--- config.mk ---
export PLATFORM = asap7
export DESIGN_NAME = parity_frame_rx
export DESIGN_NICKNAME = d
export VERILOG_FILES = /design/src/rtl/parity_frame_rx.sv
export SDC_FILE = /design/constraint.sdc
export NUM_CORES = 1
export LEC_CHECK = 0
export BUFFER_PORTS_ARGS = -buffer_cell BUFx2_ASAP7_75t_R
export CAP_MARGIN = 20
export CORE_MARGIN = 1
export CORE_UTILIZATION = 27
export CORNER = TC
export CTS_CLUSTER_SIZE = 25
export DETAILED_ROUTE_END_ITERATION = 8
export SKIP_CTS_REPAIR_TIMING = 1
export SLEW_MARGIN = 15
export SYNTH_ARGS = -nofsm -noshare
export SYNTH_HDL_FRONTEND = slang
export SYNTH_SLANG_ARGS = --single-unit
--- constraint.sdc ---
# times in ps, capacitances in fF
create_clock -name clk -period 595 [get_ports clk]
set_clock_uncertainty 10 [all_clocks]
set_input_delay 59.5 -clock clk [delete_from_list [all_inputs] [get_ports clk]]
set_output_delay 59.5 -clock clk [all_outputs]
set_load 1 [all_outputs]
--- src/rtl/parity_frame_rx.sv ---
// Serial start/data/parity/stop frame receiver with parity and framing checks
// and a saturating error counter.
module parity_frame_rx #(
  parameter int unsigned DATA_W     = 4,
  parameter int unsigned ODD_PARITY = 0,
  parameter int unsigned CNT_W      = 8
) (
  input  logic              clk,
  input  logic              reset,
  input  logic              rx_bit,
  input  logic              rx_en,
  input  logic              clr_count,
  output logic [DATA_W-1:0] data_out,
  output logic              data_valid,
  output logic              parity_err,
  output logic              frame_err,
  output logic [CNT_W-1:0]  err_count,
  output logic              busy
);

  localparam int unsigned BC_W = (DATA_W > 1) ? $clog2(DATA_W) : 1;
  localparam logic [BC_W-1:0] LAST_BIT = BC_W'(DATA_W - 1);
  localparam logic ODD = (ODD_PARITY != 0);

  typedef enum logic [1:0] {
    ST_IDLE   = 2'd0,
    ST_DATA   = 2'd1,
    ST_PARITY = 2'd2,
    ST_STOP   = 2'd3
  } state_t;

  state_t            r_state;
  logic [DATA_W-1:0] r_shift;
  logic [BC_W-1:0]   r_bit_cnt;
  logic              r_par;

  logic w_exp_par;
  logic w_perr;
  logic w_ferr;
  logic w_done;

  // Error flags for the frame whose stop bit is being sampled this edge.
  assign w_exp_par = (^r_shift) ^ ODD;
  assign w_perr    = (r_par != w_exp_par);
  assign w_ferr    = ~rx_bit;
  assign w_done    = rx_en && (r_state == ST_STOP);

  always_ff @(posedge clk or negedge reset) begin
    if (!reset) begin
      r_state    <= ST_IDLE;
      r_shift    <= '0;
      r_bit_cnt  <= '0;
      r_par      <= 1'b0;
      data_out   <= '0;
      data_valid <= 1'b0;
      parity_err <= 1'b0;
      frame_err  <= 1'b0;
      busy       <= 1'b0;
    end else begin
      data_valid <= 1'b0;
      if (rx_en) begin
        case (r_state)
          ST_IDLE: begin
            if (!rx_bit) begin
              r_state   <= ST_DATA;
              r_bit_cnt <= '0;
              busy      <= 1'b1;
            end
          end
          ST_DATA: begin
            r_shift[r_bit_cnt] <= rx_bit;
            if (r_bit_cnt == LAST_BIT) begin
              r_state <= ST_PARITY;
            end else begin
              r_bit_cnt <= r_bit_cnt + BC_W'(1);
            end
          end
          ST_PARITY: begin
            r_par   <= rx_bit;
            r_state <= ST_STOP;
          end
          ST_STOP: begin
            data_out   <= r_shift;
            data_valid <= 1'b1;
            parity_err <= w_perr;
            frame_err  <= w_ferr;
            r_state    <= ST_IDLE;
            busy       <= 1'b0;
          end
          default: begin
            r_state <= ST_IDLE;
            busy    <= 1'b0;
          end
        endcase
      end
    end
  end

  // Saturating count of bad frames; a clear beats a same-edge increment.
  always_ff @(posedge clk or negedge reset) begin
    if (!reset) begin
      err_count <= '0;
    end else if (clr_count) begin
      err_count <= '0;
    end else if (w_done && (w_perr || w_ferr) && (err_count != '1)) begin
      err_count <= err_count + CNT_W'(1);
    end
  end

endmodule
**Word-level counts from Yosys, hierarchy flattened**

Cells that the tools add are included.

- Register bits after elaboration: 25
- Word-level logic and storage cells: 55

- Add/sub/neg operators: 2
- Magnitude comparators: 2
- Equality and inequality tests: 9
- Mux-type cells: 15
- Bitwise operators: 1
- Reduce and logical (&&, ||, !) cells: 16

Operators with widths:

| cell | count |
|---|---|
| $mux 8 | 2 |
| $add 8x1->8 const B | 1 |
| $mux 2 | 4 |
| $ne 8x8->1 const B | 1 |
| $pmux 2 s4 | 1 |
| $eq 2x2->1 const B | 3 |
| $ne 2x2->1 const B | 3 |
| $reduce_and 2->1 | 3 |
| $reduce_and 3->1 | 2 |
| $reduce_bool 2->1 | 3 |
| $bwmux 4 | 1 |
| $logic_and 1x1->1 | 4 |
| $mux 1 | 4 |
| $pmux 2 s2 | 1 |
| $reduce_and 4->1 | 1 |
| $reduce_xor 4->1 | 1 |
| $lt 2x3->1 const B | 1 |
| $add 2x1->2 const B | 1 |
| $demux 1 s2 | 1 |
| $eq 2x1->1 const B | 1 |
| $ge 2x1->1 const B | 1 |
| $logic_not 2->1 | 1 |
| $pmux 1 s2 | 1 |
| $logic_or 1x1->1 | 1 |
| 2 further kinds | 2 |

**Longest topological paths before layout**

Gate-level depths: netlist (run 1).

- Word-level depth: 7
- Gate-level depth with buffers: 7
- Depth with buffers taken out: 7

**Least setup slack after synthesis (run 1)**

Ideal clock, no wire load.

- Path type: reg2reg
- From: register err_count[0]
- To: register err_count[0]
- Setup time: 25.5 ps
- Arrival: 276.3 ps
- Slack: 283.1 ps
- Stages on the path, launching flop included: 7
- Path buffers: 0
- Path through: DFFASRHQNx1 > OR4x1 > OR4x1 > OA21x2 > OA211x2 > OR2x2 > AOI21x1

- Cells in the longest elaborated chain, start to end: 3
- Elaborated cells between the ends (all ways): 6
- Those cells by class: 1 x add/sub; 1 x eq/ne; 2 x mux; 2 x reduce/logical

Ends and longest elaborated chain:

| element | RTL line | RTL |
|---|---|---|
| from (decl) | 17 | `output logic [CNT_W-1:0] err_count,` |
| from (signal assigned) | 106 | `err_count <= err_count + CNT_W'(1);` |
| $add 8x1->8 or $ne 8x8->1 (tied branches) | 106, 105 |  |
| $mux 8 or $logic_and 1x1->1 (tied branches) | 105 | `end else if (w_done && (w_perr \|\| w_ferr) && (err_count != '1)) begin` |
| $mux 8 or $reduce_bool 2->1 (tied branches) | -- |  |

Several ways; a longest one is shown, not always the timed one. The select of a mux whose other input is x is not followed.
A chain may end at the register's enable or synchronous reset.

**Worst setup path in the final report (run 1)**

- From: register r_state[1]
- To: register err_count[3]

- Cells in the longest elaborated chain, start to end: 5

Ends and longest elaborated chain:

| element | RTL line | RTL |
|---|---|---|
| from (decl) | 32 | `state_t r_state;` |
| from (signal assigned) | 50 | `r_state <= ST_IDLE;` |
| from (signal assigned) | 65 | `r_state <= ST_DATA;` |
| from (signal assigned) | 73 | `r_state <= ST_PARITY;` |
| $eq 2x2->1 | 46 | `assign w_done = rx_en && (r_state == ST_STOP);` |
| $logic_and 1x1->1 | 46 |  |
| $logic_and 1x1->1 (2 in series) | 105 |  |
| $reduce_bool 2->1 (no line) | -- |  |

Every way passes these cells.

==> results.txt, run 1 <==
The run finished with clean final reports. Buffers placed on the I/O ports in this run total 20. The final count of hold timing violations is 0. The fill cell instance count of the final layout is 383. The data arrival time at the worst-slack endpoint came out at 359 ps.

Clock tree synthesis inserted a total of 3 buffers. The required time reported for the critical path endpoint came out at 621 ps. The total standard cell area after synthesis came out at 19.3 um^2.

Across all setup checks in the final design, the least slack found is 262 ps. The pin count of the biggest net entering global routing is 26. TritonCTS built the clock tree.

In the synthesized netlist, the number of instances is 134. Yosys attributes the largest share of cell area to DFFASRHQNx1, OA21x2, INVx1, NAND2x1, NOR2x1. The peak supply drop is 1.92 mV.

The startpoint of the lowest-slack register-to-register path is r_state[1]. STA classifies the critical path startpoint as a register. Dividing the detail-routed wire length by the instance count gives 1.35 um. CTS placed an instance of BUFx2 at the clock tree root.

In this run the tightest slew margin relative to its limit is 0.646. The count of clock tree sinks is 25. For this run, design rule violations remaining after detail routing come to 0. The measured slew at the worst slew-check pin came out at 113 ps. The critical path goes through OR3x1 -> INVx1 -> OA211x2 -> OA211x2 -> XNOR2x1 -> NOR2x2. Summed over all layers, the global routing overflow is 0. In this run the power density over the cells is 8100 mW/mm^2. For this block, the initial DRC count from the detailed router was 43. The finished cells cover 23.4 um^2. The sum of negative setup slack came out at 0 ps. The count of max-cap constraint violations is 0.

The kind of cell adding the most delay to the critical path is compound AO/OA/AOI/OAI gates. The final layout net count came out at 182. After layout, the minimum clock period comes to 333 ps. The number of iterations in the first detailed-routing pass came out at 3. The proportion of netlist area held by the largest area contributor came out at 0.491. The most numerous cell type found on the critical path is OA211x2. In this run the worst hold path is classified as in -> async.

After synthesis, the mean cell area works out to 0.144 um^2. The overall global routing resource usage came out at 0.0377. The sequential area share after synthesis is 0.491. The total I/O pin count is 21.

The setup slack of the most critical reg-to-reg path is 262 ps. The worst setup path is captured at a register. The die covers 109 um^2. The async set or reset register ratio after synthesis came out at 1.00. Following the worst setup path forward leads to its endpoint at err_count[3]. The fraction of layout cells with a size suffix above 1 came out at 0.307. After floorplanning, the core was divided into 31 placement rows. The synthesis-to-finish area growth is 21.5%. The worst reg2reg path depth came out at 6.

The number of distinct standard cells referenced by the synthesized netlist came out at 24. The worst-path maximum fanout came out at 13. The largest incremental delay on the critical path came out at 92 ps. The initial utilization of the core area, before any placement, comes to 0.274. The pre-CTS setup slack came out at 258 ps. Summed over all cells, the static leakage comes to 15.2 nW. The floorplan step set the die height to 10.5 um. The most used flip-flop cell after synthesis is DFFASRHQNx1. No sink is reached through more buffers than the 2 on the longest clock path. The final weighted congestion in routability-driven placement is 0.513.

0 antenna diodes ended up in the layout. The via count of the routed design is 1227. The worst register-to-register path ends at err_count[3]. The library cell with the highest instance count after synthesis is DFFASRHQNx1. The ratio of final minimum period to clock period came out at 0.560. The number of buffer and inverter instances along the worst setup path is 1. The clock reaches the later pin of the worst-skew pair after 50 ps. The post-detailed-route via-to-cell ratio is 5.16. Based on the critical path, the design can be clocked at up to 3.00 GHz. The clock transition at the registers of the reported paths is 42 ps. Setup violations remaining at the end of the flow were counted as 0. The HPWL after detailed placement came out at 247 um. For this run, the share of the core covered by cells in the final layout is 0.333. By count the netlist is led by DFFASRHQNx1, INVx1, OA21x2, NAND2x1, NOR2x1. The first global-routing pass estimated 528 um of wire. The via count of the first global-routing pass is 1170. The post-detailed-placement cell area is 23.2 um^2.

The aggregate routed wire length is 322 um. The number of cells on the critical path is 6. In this run the worst setup path begins at r_state[1].

The number of warnings reported in the yosys synthesis log came out at 1. The floorplan step defined a core boundary enclosing 70.5 um^2. The worst setup path is of the reg -> reg kind.

In this run the remaining antenna-violating nets after routing total 0. The horizontal extent of the die came out at 10.5 um. The final max-slew violation count was 0. The slowest stage cell on the critical path is DFFASRHQNx1. The synthesized design contains 25 register bits. CTS built an H-tree with a depth of 1.

Setup repair after global routing left no endpoint under its margin. DFFASRHQNx1 takes more of the synthesized area than any other cell.
cell type report:
| class | instances | area, um^2 | area share |
|---|---|---|---|
| inverters | 24 | 1.05 | 0.0448 |
| well taps | 62 | 1.81 | 0.0771 |
| clock buffers | 4 | 0.292 | 0.0124 |
| flip-flops and latches | 25 | 9.48 | 0.404 |
| repair buffers | 20 | 1.46 | 0.0622 |
| multi-input cells | 78 | 8.27 | 0.353 |
| tie cells | 25 | 1.09 | 0.0466 |
per-stage QoR:
stage | power, W | hold slack [ps] | std cells
2_1_floorplan | 0.000156 | 28.3 | 158
3_3_place_gp | 0.000170 | 51.7 | 234
3_5_place_dp | 0.000171 | 51.8 | 234
4_1_cts | 0.000192 | 10.1 | 238
5_1_grt | 0.000198 | 10.1 | 238
6_report | 0.000190 | 9.18 | 238
cell usage in the layout (no fill, tap or decap):
master and n:
XNOR2x1 3, NOR2x2 1, NAND2x1 11, AND3x1 2, AO22x1 1, NOR2x1 8, OR2x2 1, AO21x1 4
INVx1 24, AND4x1 1, XNOR2x2 4, OAI22x1 1, OAI21x1 5, AOI21x1 2, OA211x2 4, TIEHIx1 25
OR4x1 5, BUFx2 24, DFFASRHQNx1 25, OR3x1 5, AND2x2 2, XOR2x2 1, OA21x2 17
cell families after synthesis:
kind of cell           count (synthesis)  share of synthesized area
flip-flops                            25                      0.491
AO/OA/AOI/OAI                         34                      0.189
buffers and inverters                 30                     0.0779
other                                  1                    0.00227
AND/OR/NAND/NOR                       36                      0.171
XOR/XNOR                               8                     0.0688
power by group:
group	internal [W]	switching (W)	leakage, nW	total (W)
clock	0.00000689	0.0000149	0.273	0.0000218
sequential	0.0000658	0.0000174	4.29	0.0000833
combinational	0.0000455	0.0000392	10.6	0.0000848
total	0.000118	0.0000716	15.2	0.000190
routing by layer:
metal  routed length [um]  track usage
M2                    132       0.0849
M3                    156       0.0708
M4                     21       0.0158
M5                     11       0.0138
M6                      0            0
M7                      0            0
state kept, by name, indices dropped and copies added (netlist names):
signal,flops
err_count,8
data_out,4
r_shift,4
r_bit_cnt,2
r_state,2
busy,1
data_valid,1
frame_err,1
parity_err,1
r_par,1
worst min-delay path by stage:
| stage | start | to | cells past startpoint |
|---|---|---|---|
| finish | reset | err_count[6] | 1 |
| global route | reset | err_count[6] | 1 |
| CTS | reset | err_count[6] | 1 |
| detailed placement | busy | busy | 1 |
| global placement | busy | busy | 1 |
| floorplan | reset | busy | 0 |
Note: power is estimated with default switching activity, not from simulation.
==> run 2: changes to the inputs <==
==> constraint.sdc (replaced) <==
# times in ps, capacitances in fF
create_clock -name clk -period 340 [get_ports clk]
set_clock_uncertainty 10 [all_clocks]
set_input_delay 34 -clock clk [delete_from_list [all_inputs] [get_ports clk]]
set_output_delay 34 -clock clk [all_outputs]
set_load 1 [all_outputs]
==> results.txt, run 2 (same netlist as run 1, synthesis figures left out) <==
The worst-path maximum fanout came out at 4 (-9). The kind of critical path is reg -> reg. The via count of the first global-routing pass came out at 1166 (-0.34%).

The floorplan row count is 31 (unchanged). The sort of element at the start of the critical path is a register. The pre-CTS setup slack was 32.3 ps (-226 ps).

The HPWL after detailed placement came to 249 um (+0.57%). The final max-slew violation count came to 0 (unchanged). The checks that failed: negative hold slack. The aggregate routed wire length is 332 um (+3.1%).

The average detailed-routed wire length per instance is 1.36 um (+0.16%). The count of H-tree levels built during CTS is 1 (unchanged). The final weighted congestion in routability-driven placement came out at 0.524 (+2.1%). The overall global routing resource usage is 0.0369 (-0.000785). The final critical-path required period is 307 ps (-26.0 ps). The maximum clock insertion buffer count came out at 2 (unchanged). The measured slew at the worst slew-check pin is 110 ps (-3.18 ps).

The total power divided by cell area is 14100 mW/mm^2 (+75%). The clock transition at the registers of the reported paths came out at 43 ps (+2 ps). The data arrival time at the worst-slack endpoint is 334 ps (-25 ps). The most numerous cell type found on the critical path is OR4x1. The clock insertion delay at the later pin of the skew report is 50 ps (about the same). The worst setup path is captured at a register. The overflow left after global routing came out at 0 (unchanged). The required time reported for the critical path endpoint came out at 366 ps (-254 ps).

The worst setup margin is 32.6 ps (-229 ps). The count of clock tree sinks came out at 25 (unchanged). The violation count after the first detailed-routing iteration came out at 21 (-51%). The root buffer cell chosen for the clock tree is BUFx2. The count of buffers from port buffering is 20 (unchanged). The count of max-cap constraint violations came out at 0 (unchanged). The count of antenna-violating nets left after detailed routing is 0 (unchanged).

The leakage power is 16.0 nW (+5.4%). The top cell types in the final layout, fill and taps aside, are BUFx2, DFFASRHQNx1, TIEHIx1, INVx1, OA21x2. Among cell families on the critical path, the largest total delay comes from simple AND/OR/NAND/NOR gates. The via count of the routed design came to 1282 (+4.5%). The library cell used most frequently in the layout, excluding fill and tap cells, is BUFx2. The fraction of layout cells with a size suffix above 1 came to 0.333 (+0.0265).

The post-detailed-route via-to-cell ratio is 5.23 (+1.5%). The smallest hold slack is -1.93 ps (-11.1 ps). Traced cell by cell, the critical path runs through OR4x1 -> OR4x1 -> OA21x2 -> OA211x2 -> OR2x2 -> AOI21x1.

The area growth from synthesis to layout is 24.5%. The slowest stage cell on the critical path is DFFASRHQNx1. The area of the die is 109 um^2 (unchanged). The final layout net count came to 189 (+3.8%). The highest clock rate came to 3.25 GHz (+8.5%). In the final layout, the registers with the most flip-flops are err_count (8), data_out (4), r_shift (4). The initial standard-cell utilization of the core came out at 0.274 (unchanged). The number of DRC violations after detailed routing is 0 (unchanged). The total I/O pin count came to 21 (unchanged). The number of antenna repair diodes came out at 0 (unchanged). The headroom to the max-slew limit came out at 0.656 (+0.00993). The final count of hold timing violations came to 12 (+12). The sum of negative setup slack came to 0 ps (unchanged). The kind of path behind the tightest hold check is in -> async. The ratio of final minimum period to clock period is 0.904 (+0.344). The number of flip-flops under the largest register name came to 8 (unchanged). The horizontal extent of the die is 10.5 um (unchanged). Setup repair after global routing left no endpoint under its margin. TritonCTS built the clock tree. The number of buffer and inverter instances along the worst setup path is 0 (-1). The standard cell core area was 70.5 um^2 (unchanged). The largest incremental delay on the critical path was 82 ps (-10 ps). The number of iterations in the first detailed-routing pass came out at 2 (-1). The peak supply drop is 3.22 mV (+67%). The run finished, with violations left. The first-pass GRT wire length is 522 um (-1.1%). The number of buffers added by the clock tree synthesis step came out at 3 (unchanged). err_count holds more flip-flops than any other register. The setup violation total in the final timing report came out at 0 (unchanged). The fill cell instance count of the final layout was 372 (-2.9%). The height of the die is 10.5 um (unchanged). The pin count of the biggest net entering global routing is 26 (unchanged).
run 2: per-layer routing:
layer	global-route usage	routed length (um)	vias up
M1	-	-	498
M2	0.0788	132	720
M3	0.0714	165	49
M4	0.0143	22	15
M5	0.0168	11	0
M6	0	0	0
M7	0	0	-
run 2: layout make-up:
cell class              instances  area [um^2]  share of cell area
well taps                      62         1.81              0.0753
tie cells                      25         1.09              0.0455
flip-flops and latches         25         9.48               0.395
inverters                      24         1.05              0.0437
repair buffers                 27         2.03              0.0844
multi-input cells              78         8.27               0.344
clock buffers                   4        0.292              0.0121
run 2: power breakdown:
part	leakage (nW)	total (W)	switching, W	internal [W]
sequential	4.29	0.000140	0.0000250	0.000115
combinational	11.4	0.000161	0.0000765	0.0000847
clock	0.273	0.0000382	0.0000262	0.0000121
run 2: path summary, 6_finish.rpt:
path / from / end / slack, ps / cells past startpoint
setup / recovery: err_count[0] / err_count[0] / 33 / 6
hold reg to reg: busy / busy / 50 / 1
max in group asynchronous: reset / err_count[6] / 255 / 3
hold / removal: reset / err_count[4] / -2 / 2
min in group clk: clr_count / err_count[3] / 3 / 3
setup reg to reg: err_count[0] / err_count[0] / 33 / 6
run 2: per-stage QoR:
| step | power [W] | hold WS [ps] | std cells | instance area, um^2 | util |
|---|---|---|---|---|---|
| 6_report | 0.000340 | -1.93 | 245 | 24.0 | 0.341 |
| 5_1_grt | 0.000353 | 0.409 | 245 | 24.0 | 0.341 |
| 4_1_cts | 0.000342 | -15.7 | 242 | 23.8 | 0.337 |
| 3_5_place_dp | 0.000305 | 46.6 | 238 | 23.5 | 0.333 |
| 3_3_place_gp | 0.000303 | 46.5 | 238 | 23.5 | 0.333 |
| 2_1_floorplan | 0.000274 | 2.84 | 158 | 20.3 | - |
